The PDK used here is IHP SG13G2 with a modified .lib file: the timing, capacitance and power values were changed, while the .lef, .gds and wire RC files are unchanged. All results below are for the modified .lib, and differ from what the original PDK gives.

$ cat config.mk
export PLATFORM = ihp-sg13g2
export DESIGN_NAME = reg_writeback_unit
export DESIGN_NICKNAME = d
export VERILOG_FILES = /design/src/rtl/reg_writeback_unit.sv
export SDC_FILE = /design/constraint.sdc
export NUM_CORES = 1
export LEC_CHECK = 0
export BUFFER_PORTS_ARGS = -buffer_cell sg13g2_buf_2
export CAP_MARGIN = 20
export CORE_UTILIZATION = 60
export DETAILED_ROUTE_END_ITERATION = 7
export HOLD_SLACK_MARGIN = 0.08
export LIB_FILES = /design/modified/sg13g2_stdcell_typ_1p20V_25C.lib
export PLACE_DENSITY = 0.86
export SYNTH_ARGS = -nofsm -noshare
export SYNTH_HDL_FRONTEND = slang
export SYNTH_SLANG_ARGS = --single-unit
$ cat constraint.sdc
create_clock -name clk -period 5.8 [get_ports clk]
set_clock_uncertainty 0.2 [all_clocks]
set_input_delay 1.45 -clock clk [delete_from_list [all_inputs] [get_ports clk]]
set_output_delay 1.45 -clock clk [all_outputs]
set_load 0.005 [all_outputs]
$ cat src/rtl/reg_writeback_unit.sv
// reg_writeback_unit: drives the register file write port from ALU results and returning loads, tracks in-flight loads (optional WB_ERR_STATUS_EN enables sticky error flags)
module reg_writeback_unit #(
   parameter int INDEX_BIT_WIDTH = 4,
   parameter int DATA_BIT_WIDTH = 32,
   parameter int N_REGS = 1 << INDEX_BIT_WIDTH,
   parameter logic [3:0] OP1_LW = 4'b1001,
   parameter int LD_QUEUE_DEPTH = 2
) (
   input  logic clk,
   input  logic reset,
   input  logic exValid,
   input  logic exWrtReg,
   input  logic [3:0] exOpcode,
   input  logic [INDEX_BIT_WIDTH-1:0] exDstIndex,
   input  logic [DATA_BIT_WIDTH-1:0] exData,
   input  logic memRdValid,
   input  logic [DATA_BIT_WIDTH-1:0] memRdData,
   input  logic [INDEX_BIT_WIDTH-1:0] rdIndex1,
   input  logic [INDEX_BIT_WIDTH-1:0] rdIndex2,
   output logic wrtEn,
   output logic [INDEX_BIT_WIDTH-1:0] wrtIndex,
   output logic [3:0] fstOpcode,
   output logic [DATA_BIT_WIDTH-1:0] dataIn,
   output logic stall,
   output logic loadPending,
   output logic errOverflow,
   output logic errUnderflow
);
   localparam int PW = $clog2(LD_QUEUE_DEPTH);
   localparam int CW = $clog2(LD_QUEUE_DEPTH + 1);
   localparam logic [PW:0] PTR_ONE = 1;

   logic [INDEX_BIT_WIDTH-1:0] ldFifo [LD_QUEUE_DEPTH];
   logic [PW:0] wrPtr, rdPtr;
   logic [CW-1:0] sb [N_REGS];
   logic skidValid;
   logic [INDEX_BIT_WIDTH-1:0] skidIndex;
   logic [DATA_BIT_WIDTH-1:0] skidData;
   logic [3:0] skidOpcode;
   logic aluWr, ldIssue, fifoEmpty, fifoFull, pop, push;
   logic [INDEX_BIT_WIDTH-1:0] head;

   // decode requests, FIFO status and the load-use / structural stall
   always_comb begin
      aluWr = exValid & exWrtReg & (exOpcode != OP1_LW);
      ldIssue = exValid & exWrtReg & (exOpcode == OP1_LW);
      fifoEmpty = wrPtr == rdPtr;
      fifoFull = (wrPtr[PW] != rdPtr[PW]) && (wrPtr[PW-1:0] == rdPtr[PW-1:0]);
      pop = memRdValid & ~fifoEmpty;
      push = ldIssue & (~fifoFull | pop);
      head = ldFifo[rdPtr[PW-1:0]];
      stall = (sb[rdIndex1] != '0) | (sb[rdIndex2] != '0) | fifoFull | skidValid;
   end

   assign loadPending = ~fifoEmpty;

   // pending-load destination storage; validity is tracked by the pointers
   always_ff @(posedge clk)
      if (push) ldFifo[wrPtr[PW-1:0]] <= exDstIndex;

   // pointers, scoreboard, skid and the write port (load return > skid > ALU)
   always_ff @(posedge clk or posedge reset) begin
      if (reset) begin
         wrPtr <= '0;
         rdPtr <= '0;
         for (int i = 0; i < N_REGS; i++) sb[i] <= '0;
         skidValid <= 1'b0;
         skidIndex <= '0;
         skidData <= '0;
         skidOpcode <= '0;
         wrtEn <= 1'b0;
         wrtIndex <= '0;
         fstOpcode <= '0;
         dataIn <= '0;
      end else begin
         if (push) wrPtr <= wrPtr + PTR_ONE;
         if (pop) rdPtr <= rdPtr + PTR_ONE;
         for (int i = 0; i < N_REGS; i++)
            sb[i] <= sb[i] + CW'(push && exDstIndex == INDEX_BIT_WIDTH'(i)) - CW'(pop && head == INDEX_BIT_WIDTH'(i));
         wrtEn <= pop | skidValid | aluWr;
         if (pop) begin
            wrtIndex <= head;
            dataIn <= memRdData;
            fstOpcode <= OP1_LW;
         end else if (skidValid) begin
            wrtIndex <= skidIndex;
            dataIn <= skidData;
            fstOpcode <= skidOpcode;
         end else if (aluWr) begin
            wrtIndex <= exDstIndex;
            dataIn <= exData;
            fstOpcode <= exOpcode;
         end
         if (aluWr && (pop || skidValid)) begin
            skidValid <= 1'b1;
            skidIndex <= exDstIndex;
            skidData <= exData;
            skidOpcode <= exOpcode;
         end else if (!pop) skidValid <= 1'b0;
      end
   end

`ifdef WB_ERR_STATUS_EN
   // sticky overflow/underflow flags, cleared only by reset
   always_ff @(posedge clk or posedge reset) begin
      if (reset) begin
         errOverflow <= 1'b0;
         errUnderflow <= 1'b0;
      end else begin
         if (ldIssue & fifoFull & ~pop) errOverflow <= 1'b1;
         if (memRdValid & fifoEmpty) errUnderflow <= 1'b1;
      end
   end
`else
   assign errOverflow = 1'b0;
   assign errUnderflow = 1'b0;
`endif
endmodule
$ cat ihp-sg13g2_excerpts/config.mk
# From ihp-sg13g2/config.mk (excerpt)
# A value set with ?= is a default, which the design's own settings replace.
export DONT_USE_CELLS += \
sg13g2_lgcp_1 \
sg13g2_sighold \
sg13g2_slgcp_1 \
sg13g2_dfrbp_2
export MIN_ROUTING_LAYER    ?= Metal2
export MAX_ROUTING_LAYER    ?= Metal5
$ cat ihp-sg13g2_excerpts/tech.lef
# From ihp-sg13g2/lef/sg13g2_tech.lef (excerpt)
LAYER Metal2
  TYPE ROUTING ;
  DIRECTION VERTICAL ;
  PITCH 0.48 ;
  WIDTH 0.20 ;
END Metal2
LAYER Metal3
  TYPE ROUTING ;
  DIRECTION HORIZONTAL ;
  PITCH 0.42 ;
  WIDTH 0.20 ;
END Metal3
LAYER Metal4
  TYPE ROUTING ;
  DIRECTION VERTICAL ;
  PITCH 0.48 ;
  WIDTH 0.20 ;
END Metal4
LAYER Metal5
  TYPE ROUTING ;
  DIRECTION HORIZONTAL ;
  PITCH 0.42 ;
  WIDTH 0.20 ;
END Metal5
# From ihp-sg13g2/lef/sg13g2_stdcell.lef (excerpt)
SITE CoreSite
  CLASS CORE ;
  SIZE 0.48 BY 3.78 ;
END CoreSite
$ cat ihp-sg13g2_excerpts/setRC.tcl
# From ihp-sg13g2/setRC.tcl (excerpt)
# Resistance in kohm and capacitance in pF, per um of wire. Final timing uses extracted values instead.
set_layer_rc -layer Metal2 -resistance 2.53519E-03 -capacitance 1.69121E-04
set_layer_rc -layer Metal3 -resistance 1.54329E-03 -capacitance 1.82832E-04
set_layer_rc -layer Metal4 -resistance 6.31424E-04 -capacitance 1.66454E-04
set_layer_rc -layer Metal5 -resistance 6.84051E-04 -capacitance 8.57431E-05
set_wire_rc -signal -resistance 2.07259E-03 -capacitance 1.73072E-04
set_wire_rc -clock -resistance 2.48603E-03 -capacitance 1.44812E-04
$ cat ihp-sg13g2_excerpts/modified/cells.lib
/* Modified .lib (not the original IHP SG13G2 values) */
/* Excerpt of the modified library that the flow read. Cells: for some kinds of gate, the type with
   the most instances after synthesis of the first run. Some cells of the worst setup path after
   synthesis of the first run are included. Delay tables are given for some arcs of that path, cut
   to the rows and columns near its slews and loads. Where several tables fit an arc's edges, the
   slowest sets its delay; tables that set no delay on this path are left out. Further tables are
   examples, with their first few index points only. Other cells, attributes and tables are omitted.
   */
/* /design/modified/sg13g2_stdcell_typ_1p20V_25C.lib (modified) */
library (sg13g2_stdcell_typ_1p20V_25C) {
  delay_model : table_lookup;
  capacitive_load_unit (1,pf);
  leakage_power_unit : "1pW";
  time_unit : "1ns";
  voltage_unit : "1V";
  nom_voltage : 1.2;
  power_lut_template (POWER_7x7ds1) {
    variable_1 : input_transition_time;
    variable_2 : total_output_net_capacitance;
  }
  lu_table_template (TIMING_DELAY_7x7ds1) {
    variable_1 : input_net_transition;
    variable_2 : total_output_net_capacitance;
  }
  power_lut_template (passive_POWER_7x1ds1) {
    variable_1 : input_transition_time;
  }
  cell (sg13g2_a21oi_1) {
    area : 9.072;
    cell_leakage_power : 109.898;
    pin (Y) {
      direction : "output";
      function : "!((A1*A2)+B1)";
      timing () {
        related_pin : "A1";
        timing_sense : negative_unate;
        timing_type : combinational;
        cell_rise (TIMING_DELAY_7x7ds1) {
          index_1 ("0.0186, 0.0966");
          index_2 ("0.001, 0.0234, 0.039");
          values ( \
            "0.0379973, 0.144749, 0.217676", \
            "0.0588447, 0.171041, 0.244311" \
          );
        }
      }
      internal_power () {
        related_pin : "B1";
        rise_power (POWER_7x7ds1) {
          index_1 ("0.0186, 0.0966");
          index_2 ("0.001, 0.0234, 0.039");
          values ( \
            "0.00211659, 0.00253889, 0.00249994", \
            "0.00206049, 0.00230401, 0.00234934" \
          );
        }
      }
    }
    pin (A1) {
      direction : "input";
      capacitance : 0.002381;
    }
    pin (A2) {
      direction : "input";
      capacitance : 0.0024091;
    }
    pin (B1) {
      direction : "input";
      capacitance : 0.00227385;
    }
  }
  cell (sg13g2_and2_1) {
    area : 9.072;
    cell_leakage_power : 158.251;
    pin (X) {
      direction : "output";
      function : "(A*B)";
      timing () {
        related_pin : "A";
        timing_sense : positive_unate;
        timing_type : combinational;
        cell_rise (TIMING_DELAY_7x7ds1) {
          index_1 ("0.0186, 0.0966, 0.174");
          index_2 ("0.001, 0.0234, 0.039");
          values ( \
            "0.0550269, 0.112118, 0.148392", \
            "0.0817444, 0.139643, 0.175854", \
            "0.0992771, 0.157862, 0.19426" \
          );
        }
      }
    }
    pin (A) {
      direction : "input";
      capacitance : 0.00236458;
    }
    pin (B) {
      direction : "input";
      capacitance : 0.00235859;
    }
  }
  cell (sg13g2_buf_1) {
    area : 7.2576;
    cell_leakage_power : 113.627;
    pin (X) {
      direction : "output";
      function : "A";
      timing () {
        related_pin : "A";
        timing_sense : positive_unate;
        timing_type : combinational;
        cell_rise (TIMING_DELAY_7x7ds1) {
          index_1 ("0.0186, 0.0966, 0.174");
          index_2 ("0.0234, 0.039, 0.0648");
          values ( \
            "0.0714953, 0.0985124, 0.143108", \
            "0.0925214, 0.119582, 0.164108", \
            "0.105883, 0.132893, 0.177493" \
          );
        }
      }
    }
    pin (A) {
      direction : "input";
      capacitance : 0.00181071;
    }
  }
  cell (sg13g2_dfrbpq_1) {
    area : 48.9888;
    cell_leakage_power : 357.361;
    pin (Q) {
      direction : "output";
      function : "IQ";
      timing () {
        related_pin : "CLK";
        timing_sense : non_unate;
        timing_type : rising_edge;
        cell_rise (TIMING_DELAY_7x7ds1) {
          index_1 ("0.0186, 0.0966, 0.174");
          index_2 ("0.001, 0.0234");
          values ( \
            "0.115671, 0.163951", \
            "0.143473, 0.192179", \
            "0.162468, 0.211085" \
          );
        }
      }
    }
    pin (CLK) {
      direction : "input";
      capacitance : 0.0026035;
      internal_power () {
        rise_power (passive_POWER_7x1ds1) {
          index_1 ("0.0186, 0.0966");
          values ( \
            "0.00916884, 0.00884821" \
          );
        }
      }
    }
    pin (D) {
      direction : "input";
      capacitance : 0.00133444;
    }
    pin (RESET_B) {
      direction : "input";
      capacitance : 0.00478146;
    }
    ff (IQ,IQN) {
      clear : "RESET_B'";
      clocked_on : "CLK";
      next_state : "D";
    }
  }
  cell (sg13g2_inv_1) {
    area : 5.4432;
    cell_leakage_power : 54.8128;
    pin (Y) {
      direction : "output";
      function : "!(A)";
      timing () {
        related_pin : "A";
        timing_sense : negative_unate;
        timing_type : combinational;
        cell_rise (TIMING_DELAY_7x7ds1) {
          index_1 ("0.0186, 0.0966, 0.174");
          index_2 ("0.001, 0.0234");
          values ( \
            "0.0131614, 0.054334", \
            "0.0254934, 0.0815226", \
            "0.031654, 0.103059" \
          );
        }
      }
    }
    pin (A) {
      direction : "input";
      capacitance : 0.00223661;
    }
  }
  cell (sg13g2_mux2_1) {
    area : 18.144;
    cell_leakage_power : 211.852;
    pin (X) {
      direction : "output";
      function : "(!S*A0)+(S*A1)";
      internal_power () {
        related_pin : "S";
        rise_power (POWER_7x7ds1) {
          index_1 ("0.0186, 0.0966, 0.174");
          index_2 ("0.001, 0.0234, 0.039");
          values ( \
            "0.00580913, 0.00605272, 0.00607032", \
            "0.00575068, 0.00598191, 0.00601928", \
            "0.00573071, 0.00591663, 0.00595605" \
          );
        }
      }
    }
    pin (A0) {
      direction : "input";
      capacitance : 0.00216883;
    }
    pin (A1) {
      direction : "input";
      capacitance : 0.00225;
    }
    pin (S) {
      direction : "input";
      capacitance : 0.00393924;
    }
  }
  cell (sg13g2_mux4_1) {
    area : 38.1024;
    pin (X) {
      direction : "output";
      function : "(A0*(!S0*!S1))+(A1*(S0*!S1))+(A2*(!S0*S1))+(A3*(S0*S1))";
      timing () {
        related_pin : "A3";
        timing_sense : positive_unate;
        timing_type : combinational;
        cell_fall (TIMING_DELAY_7x7ds1) {
          index_1 ("0.0186, 0.0966");
          index_2 ("0.001, 0.0234, 0.039");
          values ( \
            "0.187094, 0.275324, 0.318969", \
            "0.220429, 0.308505, 0.352431" \
          );
        }
      }
      timing () {
        related_pin : "S0";
        timing_sense : negative_unate;
        timing_type : combinational;
        when : "(A2 * !A3 * S1)";
        cell_fall (TIMING_DELAY_7x7ds1) {
          index_1 ("0.0186, 0.0966");
          index_2 ("0.001, 0.0234");
          values ( \
            "0.21237, 0.300599", \
            "0.255527, 0.343602" \
          );
        }
      }
    }
    pin (A0) {
      direction : "input";
      capacitance : 0.00217027;
    }
    pin (A1) {
      direction : "input";
      capacitance : 0.0021526;
    }
    pin (A2) {
      direction : "input";
      capacitance : 0.00216922;
    }
    pin (A3) {
      direction : "input";
      capacitance : 0.00221739;
    }
    pin (S0) {
      direction : "input";
      capacitance : 0.00643405;
    }
    pin (S1) {
      direction : "input";
      capacitance : 0.00391408;
    }
  }
  cell (sg13g2_nand2_1) {
    area : 7.2576;
    cell_leakage_power : 100.745;
    pin (Y) {
      direction : "output";
      function : "!(A*B)";
    }
    pin (A) {
      direction : "input";
      capacitance : 0.0024819;
    }
    pin (B) {
      direction : "input";
      capacitance : 0.00256118;
    }
  }
  cell (sg13g2_nand3_1) {
    area : 9.072;
    pin (Y) {
      direction : "output";
      function : "!(A*B*C)";
      timing () {
        related_pin : "B";
        timing_sense : negative_unate;
        timing_type : combinational;
        cell_rise (TIMING_DELAY_7x7ds1) {
          index_1 ("0.0186, 0.0966, 0.174");
          index_2 ("0.001, 0.0234");
          values ( \
            "0.0327863, 0.103336", \
            "0.0633222, 0.15143", \
            "0.0800646, 0.19026" \
          );
        }
      }
    }
    pin (A) {
      direction : "input";
      capacitance : 0.0024766;
    }
    pin (B) {
      direction : "input";
      capacitance : 0.00258816;
    }
    pin (C) {
      direction : "input";
      capacitance : 0.00256209;
    }
  }
  cell (sg13g2_nor2_1) {
    area : 7.2576;
    cell_leakage_power : 93.7036;
    pin (Y) {
      direction : "output";
      function : "!(A+B)";
      timing () {
        related_pin : "A";
        timing_sense : negative_unate;
        timing_type : combinational;
        cell_rise (TIMING_DELAY_7x7ds1) {
          index_1 ("0.0186, 0.0966");
          index_2 ("0.001, 0.0234, 0.039");
          values ( \
            "0.0310414, 0.127959, 0.194395", \
            "0.0485518, 0.15099, 0.21765" \
          );
        }
      }
    }
    pin (A) {
      direction : "input";
      capacitance : 0.00285824;
    }
    pin (B) {
      direction : "input";
      capacitance : 0.00274392;
    }
  }
  cell (sg13g2_o21ai_1) {
    area : 9.072;
    cell_leakage_power : 92.4472;
    pin (Y) {
      direction : "output";
      function : "!((A1+A2)*B1)";
      timing () {
        related_pin : "A1";
        timing_sense : negative_unate;
        timing_type : combinational;
        cell_rise (TIMING_DELAY_7x7ds1) {
          index_1 ("0.0186, 0.0966");
          index_2 ("0.001, 0.0234");
          values ( \
            "0.062831, 0.210209", \
            "0.0896274, 0.24067" \
          );
        }
      }
    }
    pin (A1) {
      direction : "input";
      capacitance : 0.00296696;
    }
    pin (A2) {
      direction : "input";
      capacitance : 0.00293973;
    }
    pin (B1) {
      direction : "input";
      capacitance : 0.00282447;
    }
  }
  cell (sg13g2_or2_1) {
    area : 9.072;
    cell_leakage_power : 129.831;
    pin (X) {
      direction : "output";
      function : "(A+B)";
      timing () {
        related_pin : "A";
        timing_sense : positive_unate;
        timing_type : combinational;
        cell_rise (TIMING_DELAY_7x7ds1) {
          index_1 ("0.0186, 0.0966, 0.174");
          index_2 ("0.001, 0.0234, 0.039");
          values ( \
            "0.038893, 0.0844153, 0.114384", \
            "0.064536, 0.110419, 0.140425", \
            "0.0810729, 0.127556, 0.157533" \
          );
        }
      }
    }
    pin (A) {
      direction : "input";
      capacitance : 0.0017775;
    }
    pin (B) {
      direction : "input";
      capacitance : 0.00165393;
    }
  }
  cell (sg13g2_tiehi) {
    area : 7.2576;
    cell_leakage_power : 50.5175;
    pin (L_HI) {
      direction : "output";
      function : "1";
    }
  }
  cell (sg13g2_xnor2_1) {
    area : 14.5152;
    cell_leakage_power : 146.075;
    pin (Y) {
      direction : "output";
      function : "!(A^B)";
      timing () {
        related_pin : "A";
        timing_sense : non_unate;
        timing_type : combinational;
        cell_rise (TIMING_DELAY_7x7ds1) {
          index_1 ("0.0186, 0.0966, 0.174");
          index_2 ("0.001, 0.0234, 0.039");
          values ( \
            "0.0527642, 0.180823, 0.268057", \
            "0.0794797, 0.212026, 0.299613", \
            "0.0960758, 0.238976, 0.32732" \
          );
        }
      }
    }
    pin (A) {
      direction : "input";
      capacitance : 0.00466609;
    }
    pin (B) {
      direction : "input";
      capacitance : 0.0042233;
    }
  }
}
The following results are with the modified .lib, not the original.
# --- Use of the excerpt's cells after synthesis of the first run ---
synth_cell_usage:
  columns: ["lib_cell", "count", "total_area_um2"]
  rows:
  - ["dfrbpq_1", 126, 6172.6]
  - ["a21oi_1", 86, 780.2]
  - ["nor2_1", 57, 413.7]
  - ["mux2_1", 55, 997.9]
  - ["nand2_1", 53, 384.7]
  - ["o21ai_1", 49, 444.5]
  - ["xnor2_1", 48, 696.7]
  - ["buf_1", 46, 333.8]
  - ["inv_1", 17, 92.5]
  - ["nand3_1", 12, 108.9]
  - ["mux4_1", 10, 381.0]
  - ["or2_1", 8, 72.6]
  - ["and2_1", 4, 36.3]
  - ["tiehi", 1, 7.3]
  - ["other types (20)", 136, 1422.5]
  - ["all cells", 708, 12345.1]

# --- Worst setup path after synthesis of the first run, arc by arc ---
# OpenSTA, ideal clock, no wires.
synth_launch:
  path_kind: "input to output"
  port_arrival_ns: 1.4500
synth_arcs:
  columns: ["lib_cell", "arc", "edges", "in_slew_ns", "fanout", "output_load_pF", "arc_delay_ns"]
  rows:
  - ["buf_1", "A to X", "rise to rise", 0.0000, 4, 0.0307, 0.0791]
  - ["mux4_1", "S0 to X", "rise to fall", 0.0824, 1, 0.0022, 0.2523]
  - ["mux4_1", "A3 to X", "fall to fall", 0.0394, 1, 0.0025, 0.2019]
  - ["nand3_1", "B to Y", "fall to rise", 0.0403, 1, 0.0050, 0.0548]
synth_path_end:
  arrival_ns: 2.0380
  t_required_ns: 4.1500
  path_slack_ns: 2.1120

The following results are with the modified .lib, not the original.
==> results of run 1 <==
==> cells in the mapped netlist <==
master,number
nor4_1,20
nand2_1,53
nand2_2,2
nor2_2,1
tiehi,1
nor2b_1,39
dfrbpq_1,126
nand2b_1,11
mux2_1,55
and4_1,3
a22oi_1,1
a221oi_1,1
buf_16,1
mux4_1,10
tielo,1
xnor2_1,48
xor2_1,7
nand3b_1,2
o21ai_1,49
and2_1,4
nor3_1,24
or2_1,8
a21oi_2,1
inv_1,17
nand2b_2,1
nor2_1,57
buf_1,46
and3_1,1
buf_2,9
nor2b_2,2
a21oi_1,86
nand4_1,6
nand3_1,12
a21o_1,3
==> cell type report <==
class	count	share of cell area, %
repair buffers	285	18.6
multi-input cells	507	33.8
tie cells	10	0.438
clock buffers	51	9.26
flip-flops and latches	126	37.3
inverters	17	0.559
==> report_power, final <==
| part | total, uW | internal [uW] | switching (uW) |
|---|---|---|---|
| logic | 1200 | 570 | 629 |
| clock network | 1050 | 711 | 340 |
| registers | 1570 | 1410 | 159 |
| total | 3820 | 2690 | 1130 |
==> cells in the final DEF, fill, tap and decap left out, types with 2 or more instances in the layout <==
cell type | netlist | layout
nand3b_1 | 2 | 2
o21ai_1 | 49 | 49
nand2_2 | 2 | 2
xor2_1 | 7 | 7
buf_16 | 1 | 16
a21oi_1 | 86 | 86
nand4_1 | 6 | 6
nor2b_2 | 2 | 2
and4_1 | 3 | 3
nand2b_1 | 11 | 11
nand3_1 | 12 | 12
buf_4 | 0 | 2
tiehi | 1 | 8
dlygate4sd3_1 | 0 | 87
nand2_1 | 53 | 53
buf_8 | 0 | 33
nor2b_1 | 39 | 39
nor3_1 | 24 | 24
xnor2_1 | 48 | 48
a21o_1 | 3 | 3
tielo | 1 | 2
dfrbpq_1 | 126 | 126
nor2_1 | 57 | 57
inv_1 | 17 | 17
mux2_1 | 55 | 55
or2_1 | 8 | 8
buf_2 | 9 | 127
nor4_1 | 20 | 20
mux4_1 | 10 | 10
and2_1 | 4 | 4
buf_1 | 46 | 71
==> worst max-delay path, stage by stage <==
cell and delay [ns]:
buf_2 0.04, inv_1 0.08, mux4_1 0.28, mux4_1 0.20, nand3_1 0.05, buf_2 0.06
==> worst min-delay path by stage <==
stage | cells after the start | endpoint | slack (ns) | from
3_3_place_gp | 1 | sb[31] | 0.002 | sb[31]
4_1_cts | 1 | skidData[9] | 0.08 | skidData[9]
5_1_grt | 1 | skidData[4] | 0.09 | skidData[4]
2_1_floorplan | 1 | sb[31] | -0.005 | sb[31]
6_report | 1 | skidData[4] | 0.09 | skidData[4]
3_5_place_dp | 1 | sb[31] | 0.005 | sb[31]
==> state kept, by name, indices dropped and copies added, names as in the netlist <==
signal / flops
sb: 32
skidIndex: 4
ldFifo: 8
fstOpcode: 4
skidOpcode: 4
wrPtr: 2
skidData: 32
wrtEn: 1
skidValid: 1
dataIn: 32
wrtIndex: 4
rdPtr: 2
==> routing by layer <==
layer	track usage [%]	up-vias
Metal1	-	3113
Metal3	19.4	746
Metal2	40.2	3525
Metal4	2.61	37
Metal5	0	-
==> per-stage QoR <==
step | hold slack (ns) | power [uW] | instance area (um^2) | utilization (%) | setup WS, ns
global placement | 0.00249 | 2270 | 13600 | 68.0 | 2.03
CTS | 0.0821 | 3610 | 16500 | 82.7 | 2.02
floorplan | -0.00545 | 2020 | 12400 | - | 2.11
global route | 0.0920 | 3950 | 16600 | 82.8 | 1.97
detailed placement | 0.00546 | 2320 | 13600 | 68.0 | 2.03
finish | 0.0873 | 3820 | 16600 | 82.8 | 2.00
==> cell families (layout without fill, tap and decap cells) <==
family | after synthesis | count (layout) | synth area share [%]
and+or+nand+nor | 246 | 246 | 17.2
AOI/OAI and AO/OA | 141 | 141 | 10.6
DFF | 126 | 126 | 50.0
buffers and inverters | 73 | 353 | 4.48
muxes | 65 | 65 | 11.2
xor gates and xnor gates | 55 | 55 | 6.47
other | 2 | 10 | 0.118
==> flow_summary.toml, run 1 <==
[drt]
top_layer_used = "Metal5"
routedWlPerCell_um = 38.9
vias = 7421
wl_metal4_um = 6040
wirelength_metal2_um = 18400
drc = 0
wl_um = 38700
first_pass_iters = 5
ant_nets = 0
avgViaCountPerCell = 7.45
wl_metal3_um = 14200
drtIter0Drc = 850

[worst_setup_path]
r2r-start = "rdPtr[0]"
timing.rr.end = "dataIn[5]"
endpoint_kind = "primary output"
crit_start = "rdIndex2[1]"
reg2reg_depth = 12
start_kind = "input pin"
cp.arrival_ns = 2.15
crit_path_end = "stall"
critPathMaxFanout = 4
cp.required_ns = 4.15
ff2ff_setup_slack_ns = 3.88
critPathKind = "input pin to primary output"

[placed_design]
io_buffers = 127
dp_cells = 858
globalplace.congestion = 0.545
hpwl_um = 19700

[die]
dieHeight_um = 178
die_w_um = 178
tapCellCount = 0
boundaryPins = 130
start_util_pct = 61.7
core_area_um2 = 20000
rows = 37
dieArea_um2 = 31800

[logic_synthesis]
synth_top_cell_by_area = "dfrbpq_1"
synth.area.top_cells = "dfrbpq_1 50%, mux2_1 8.1%, a21oi_1 6.3%, xnor2_1 5.6%, o21ai_1 3.6%"
synth_top_area_share_pct = 50.0
synth_cell_types = 34
synth_seq_cells = 126
yosys_warnings = 1
ys_seq_area_share_pct = 50.0
syn_area_per_cell_um2 = 17.4
postSynthCellCount = 708
netlist_area_um2 = 12300

[timing]
hold_viol_final = 0
setup_tns_ns = 0
drv_fanout = 1
fin_crit_sh_pct = 65.5
max_freq_mhz = 263
slew_violations = 0
slew-limit-headroom_pct = 83.2
fin_crit_ns = 3.80
rsz0062_at_grt = "false"
tightest_slew_ns = 0.420
finalSetupViolations = 0

[layout]
area_growth_pct = 34.2
multi_input_area_um2 = 5600
seq_area_um2 = 6170
final_nets = 1081
antenna_cells = 0
drive_gt1_share_pct = 18.6
num-fill-cells = 586
final_cells = 996

[power]
power_density_nw_per_um2 = 230
leakagePower_uw = 0.357
ir_drop_mv = 2.60

[grt]
grt_max_degree = 17
first_global_vias = 6929
grt_overflow = 0
antenna_found_initial = 0
grt_pass1_wl_um = 53300
track_usage_pct = 14.9

[clock_tree]
cts_hold_buffers = 86
clockBufferDepth = 3
cts_root_buf = "buf_8"
cts_setup_buffers = 0
clkSlewWorstSetupHoldPaths_ns = 0.02
cts_buffers = 49
cts_resized = 0
htreeDepth = 5
insertion_delay_ns = 0.20
clkSinkCount = 126
tritoncts = "built"

[status]
violations = "max-fanout violations"
status = "complete, but fails checks"

[flow_run]
drv_cap = 0

[hold_path]
hold_class = "flip-flop to flip-flop"
Note: power is estimated with default switching activity, not from simulation.
==> inputs of run 2 (changes only) <==
- CORE_UTILIZATION: 60 -> 51
- PLACE_DENSITY: 0.86 -> 0.78
- clock period: 5.8 -> 3.45 ns (I/O delays scaled with it)
The following results are with the modified .lib, not the original.
==> run 2 against run 1 <==
The run still ends with max-fanout violations unresolved. Critical endpoint unchanged. Utilization decreased by 11 points. Largest power group unchanged. Final cell count increased by 1.1%. Combinational power increased by 57%. First-iteration DRC count decreased by 55%. Global-route usage decreased by 4.6 points. Clock power increased by 61%.
==> flow_summary.toml, run 2 (synthesized netlist as in run 1, its figures left out) <==
[drt]
drtIter0Drc = 379
vias = 6201
routedWlPerCell_um = 27.6
drc = 0
first_pass_iters = 5
ant_nets = 0
avgViaCountPerCell = 6.16
wl_um = 27800

[timing]
max_freq_mhz = 383
fin_crit_ns = 2.61
slew-limit-headroom_pct = 84.7
tightest_slew_ns = 0.384
fin_crit_sh_pct = 75.7
hold_viol_final = 0
rsz0062_at_grt = "false"
setup_tns_ns = 0
finalSetupViolations = 0
slew_violations = 0
drv_fanout = 1

[grt]
first_global_vias = 6378
grt_pass1_wl_um = 43500
track_usage_pct = 10.4
grt_overflow = 0
antenna_found_initial = 0
grt_max_degree = 17

[layout]
reg_top3 = "dataIn (32), sb (32), skidData (32)"
final_cells = 1007
final_util_pct = 71.4
antenna_cells = 0
num-fill-cells = 958
final_nets = 1092
mostFrequentLayoutCell = "buf_2"
drive_gt1_share_pct = 18.4
mostFrequentLayoutCells = "127 x buf_2, 126 x dfrbpq_1, 97 x dlygate4sd3_1"
area_growth_pct = 35.6

[die]
boundaryPins = 130
core_area_um2 = 23400
dieHeight_um = 191
start_util_pct = 52.7
dieArea_um2 = 36300
tapCellCount = 0
rows = 40
die_w_um = 191

[worst_setup_path]
cp.required_ns = 2.39
crit_path_end = "stall"
timing.rr.end = "skidData[30]"
r2r-start = "rdPtr[0]"
reg2reg_depth = 6
crit_start = "rdIndex2[1]"
endpoint_kind = "primary output"
critPathMaxFanout = 4
critPathKind = "input pin to primary output"
ff2ff_setup_slack_ns = 1.80
cp.arrival_ns = 1.55
start_kind = "input pin"

[placed_design]
dp_cells = 859
io_buffers = 127
globalplace.congestion = 0.509
hpwl_um = 18700

[clock_tree]
cts_root_buf = "buf_8"
cts_buffers = 49
htreeDepth = 5
insertion_delay_ns = 0.19
clockBufferDepth = 3
clkSinkCount = 126
tritoncts = "built"
clkSlewWorstSetupHoldPaths_ns = 0.01
cts_setup_buffers = 0

[power]
ir_drop_mv = 2.69
power_density_nw_per_um2 = 367
leakagePower_uw = 0.520

[status]
status = "complete, but fails checks"
violations = "max-fanout violations"

[hold_path]
hold_class = "flip-flop to flip-flop"
hp-start = "wrPtr[0]"

[flow_run]
drv_cap = 0
==> run 2: cell count changes in the layout (fill, tap and decap cells not counted) <==
cell,change
dlygate4sd3_1,+10
buf_1,+1
==> run 2: final cells by class <==
class / count / area, um^2 / area share (%)
Clock buffer: 51 / 1530 / 9.16
Tie cell: 10 / 72.6 / 0.434
Sequential cell: 126 / 6170 / 36.9
Timing Repair Buffer: 296 / 3260 / 19.5
Multi-Input combinational cell: 507 / 5600 / 33.5
Inverter: 17 / 92.5 / 0.553
==> run 2: critical path: stages <==
cell     delay [ns]
buf_2          0.04
inv_1          0.08
mux4_1         0.27
mux4_1         0.21
nand3_1        0.04
buf_2          0.05
==> run 2: timing repair <==
| action | 4_1_cts | 5_1_grt |
|---|---|---|
| endpoints found under the hold margin | 97 | 0 |
| gates resized for setup | 0 | 0 |
| setup endpoints to repair | 0 | 0 |
| hold buffers | 97 | 0 |
==> run 2: how the worst min path moves through the flow <==
stage | end | cells past startpoint
3_3_place_gp | sb[31] | 1
4_1_cts | wrPtr[0] | 1
3_5_place_dp | sb[31] | 1
5_1_grt | wrPtr[0] | 1
2_1_floorplan | sb[31] | 1
6_report | wrPtr[0] | 1
==> run 2: metrics by stage <==
step / hold slack, ns / cell area [um^2] / setup WS (ns) / power, uW
2_1_floorplan: -0.00545 / 12400 / 0.937 / 3400
3_3_place_gp: 0.00281 / 13600 / 0.848 / 3840
3_5_place_dp: 0.00364 / 13600 / 0.845 / 3880
4_1_cts: 0.0802 / 16700 / 0.844 / 6060
5_1_grt: 0.0882 / 16700 / 0.798 / 6460
6_report: 0.0793 / 16700 / 0.838 / 6140
==> run 2: report_power, final <==
part / switching [uW] / total, uW / internal [uW]
Combinational: 861 / 1880 / 1020
Clock: 498 / 1690 / 1190
Sequential: 206 / 2570 / 2370
==> run 2: layer usage <==
metal	vias up	GRT usage, %	wire length (um)
Metal5	-	0	0
Metal4	0	0.762	1500
Metal3	214	14.8	11400
Metal2	2847	27.4	15000
Metal1	3140	-	-
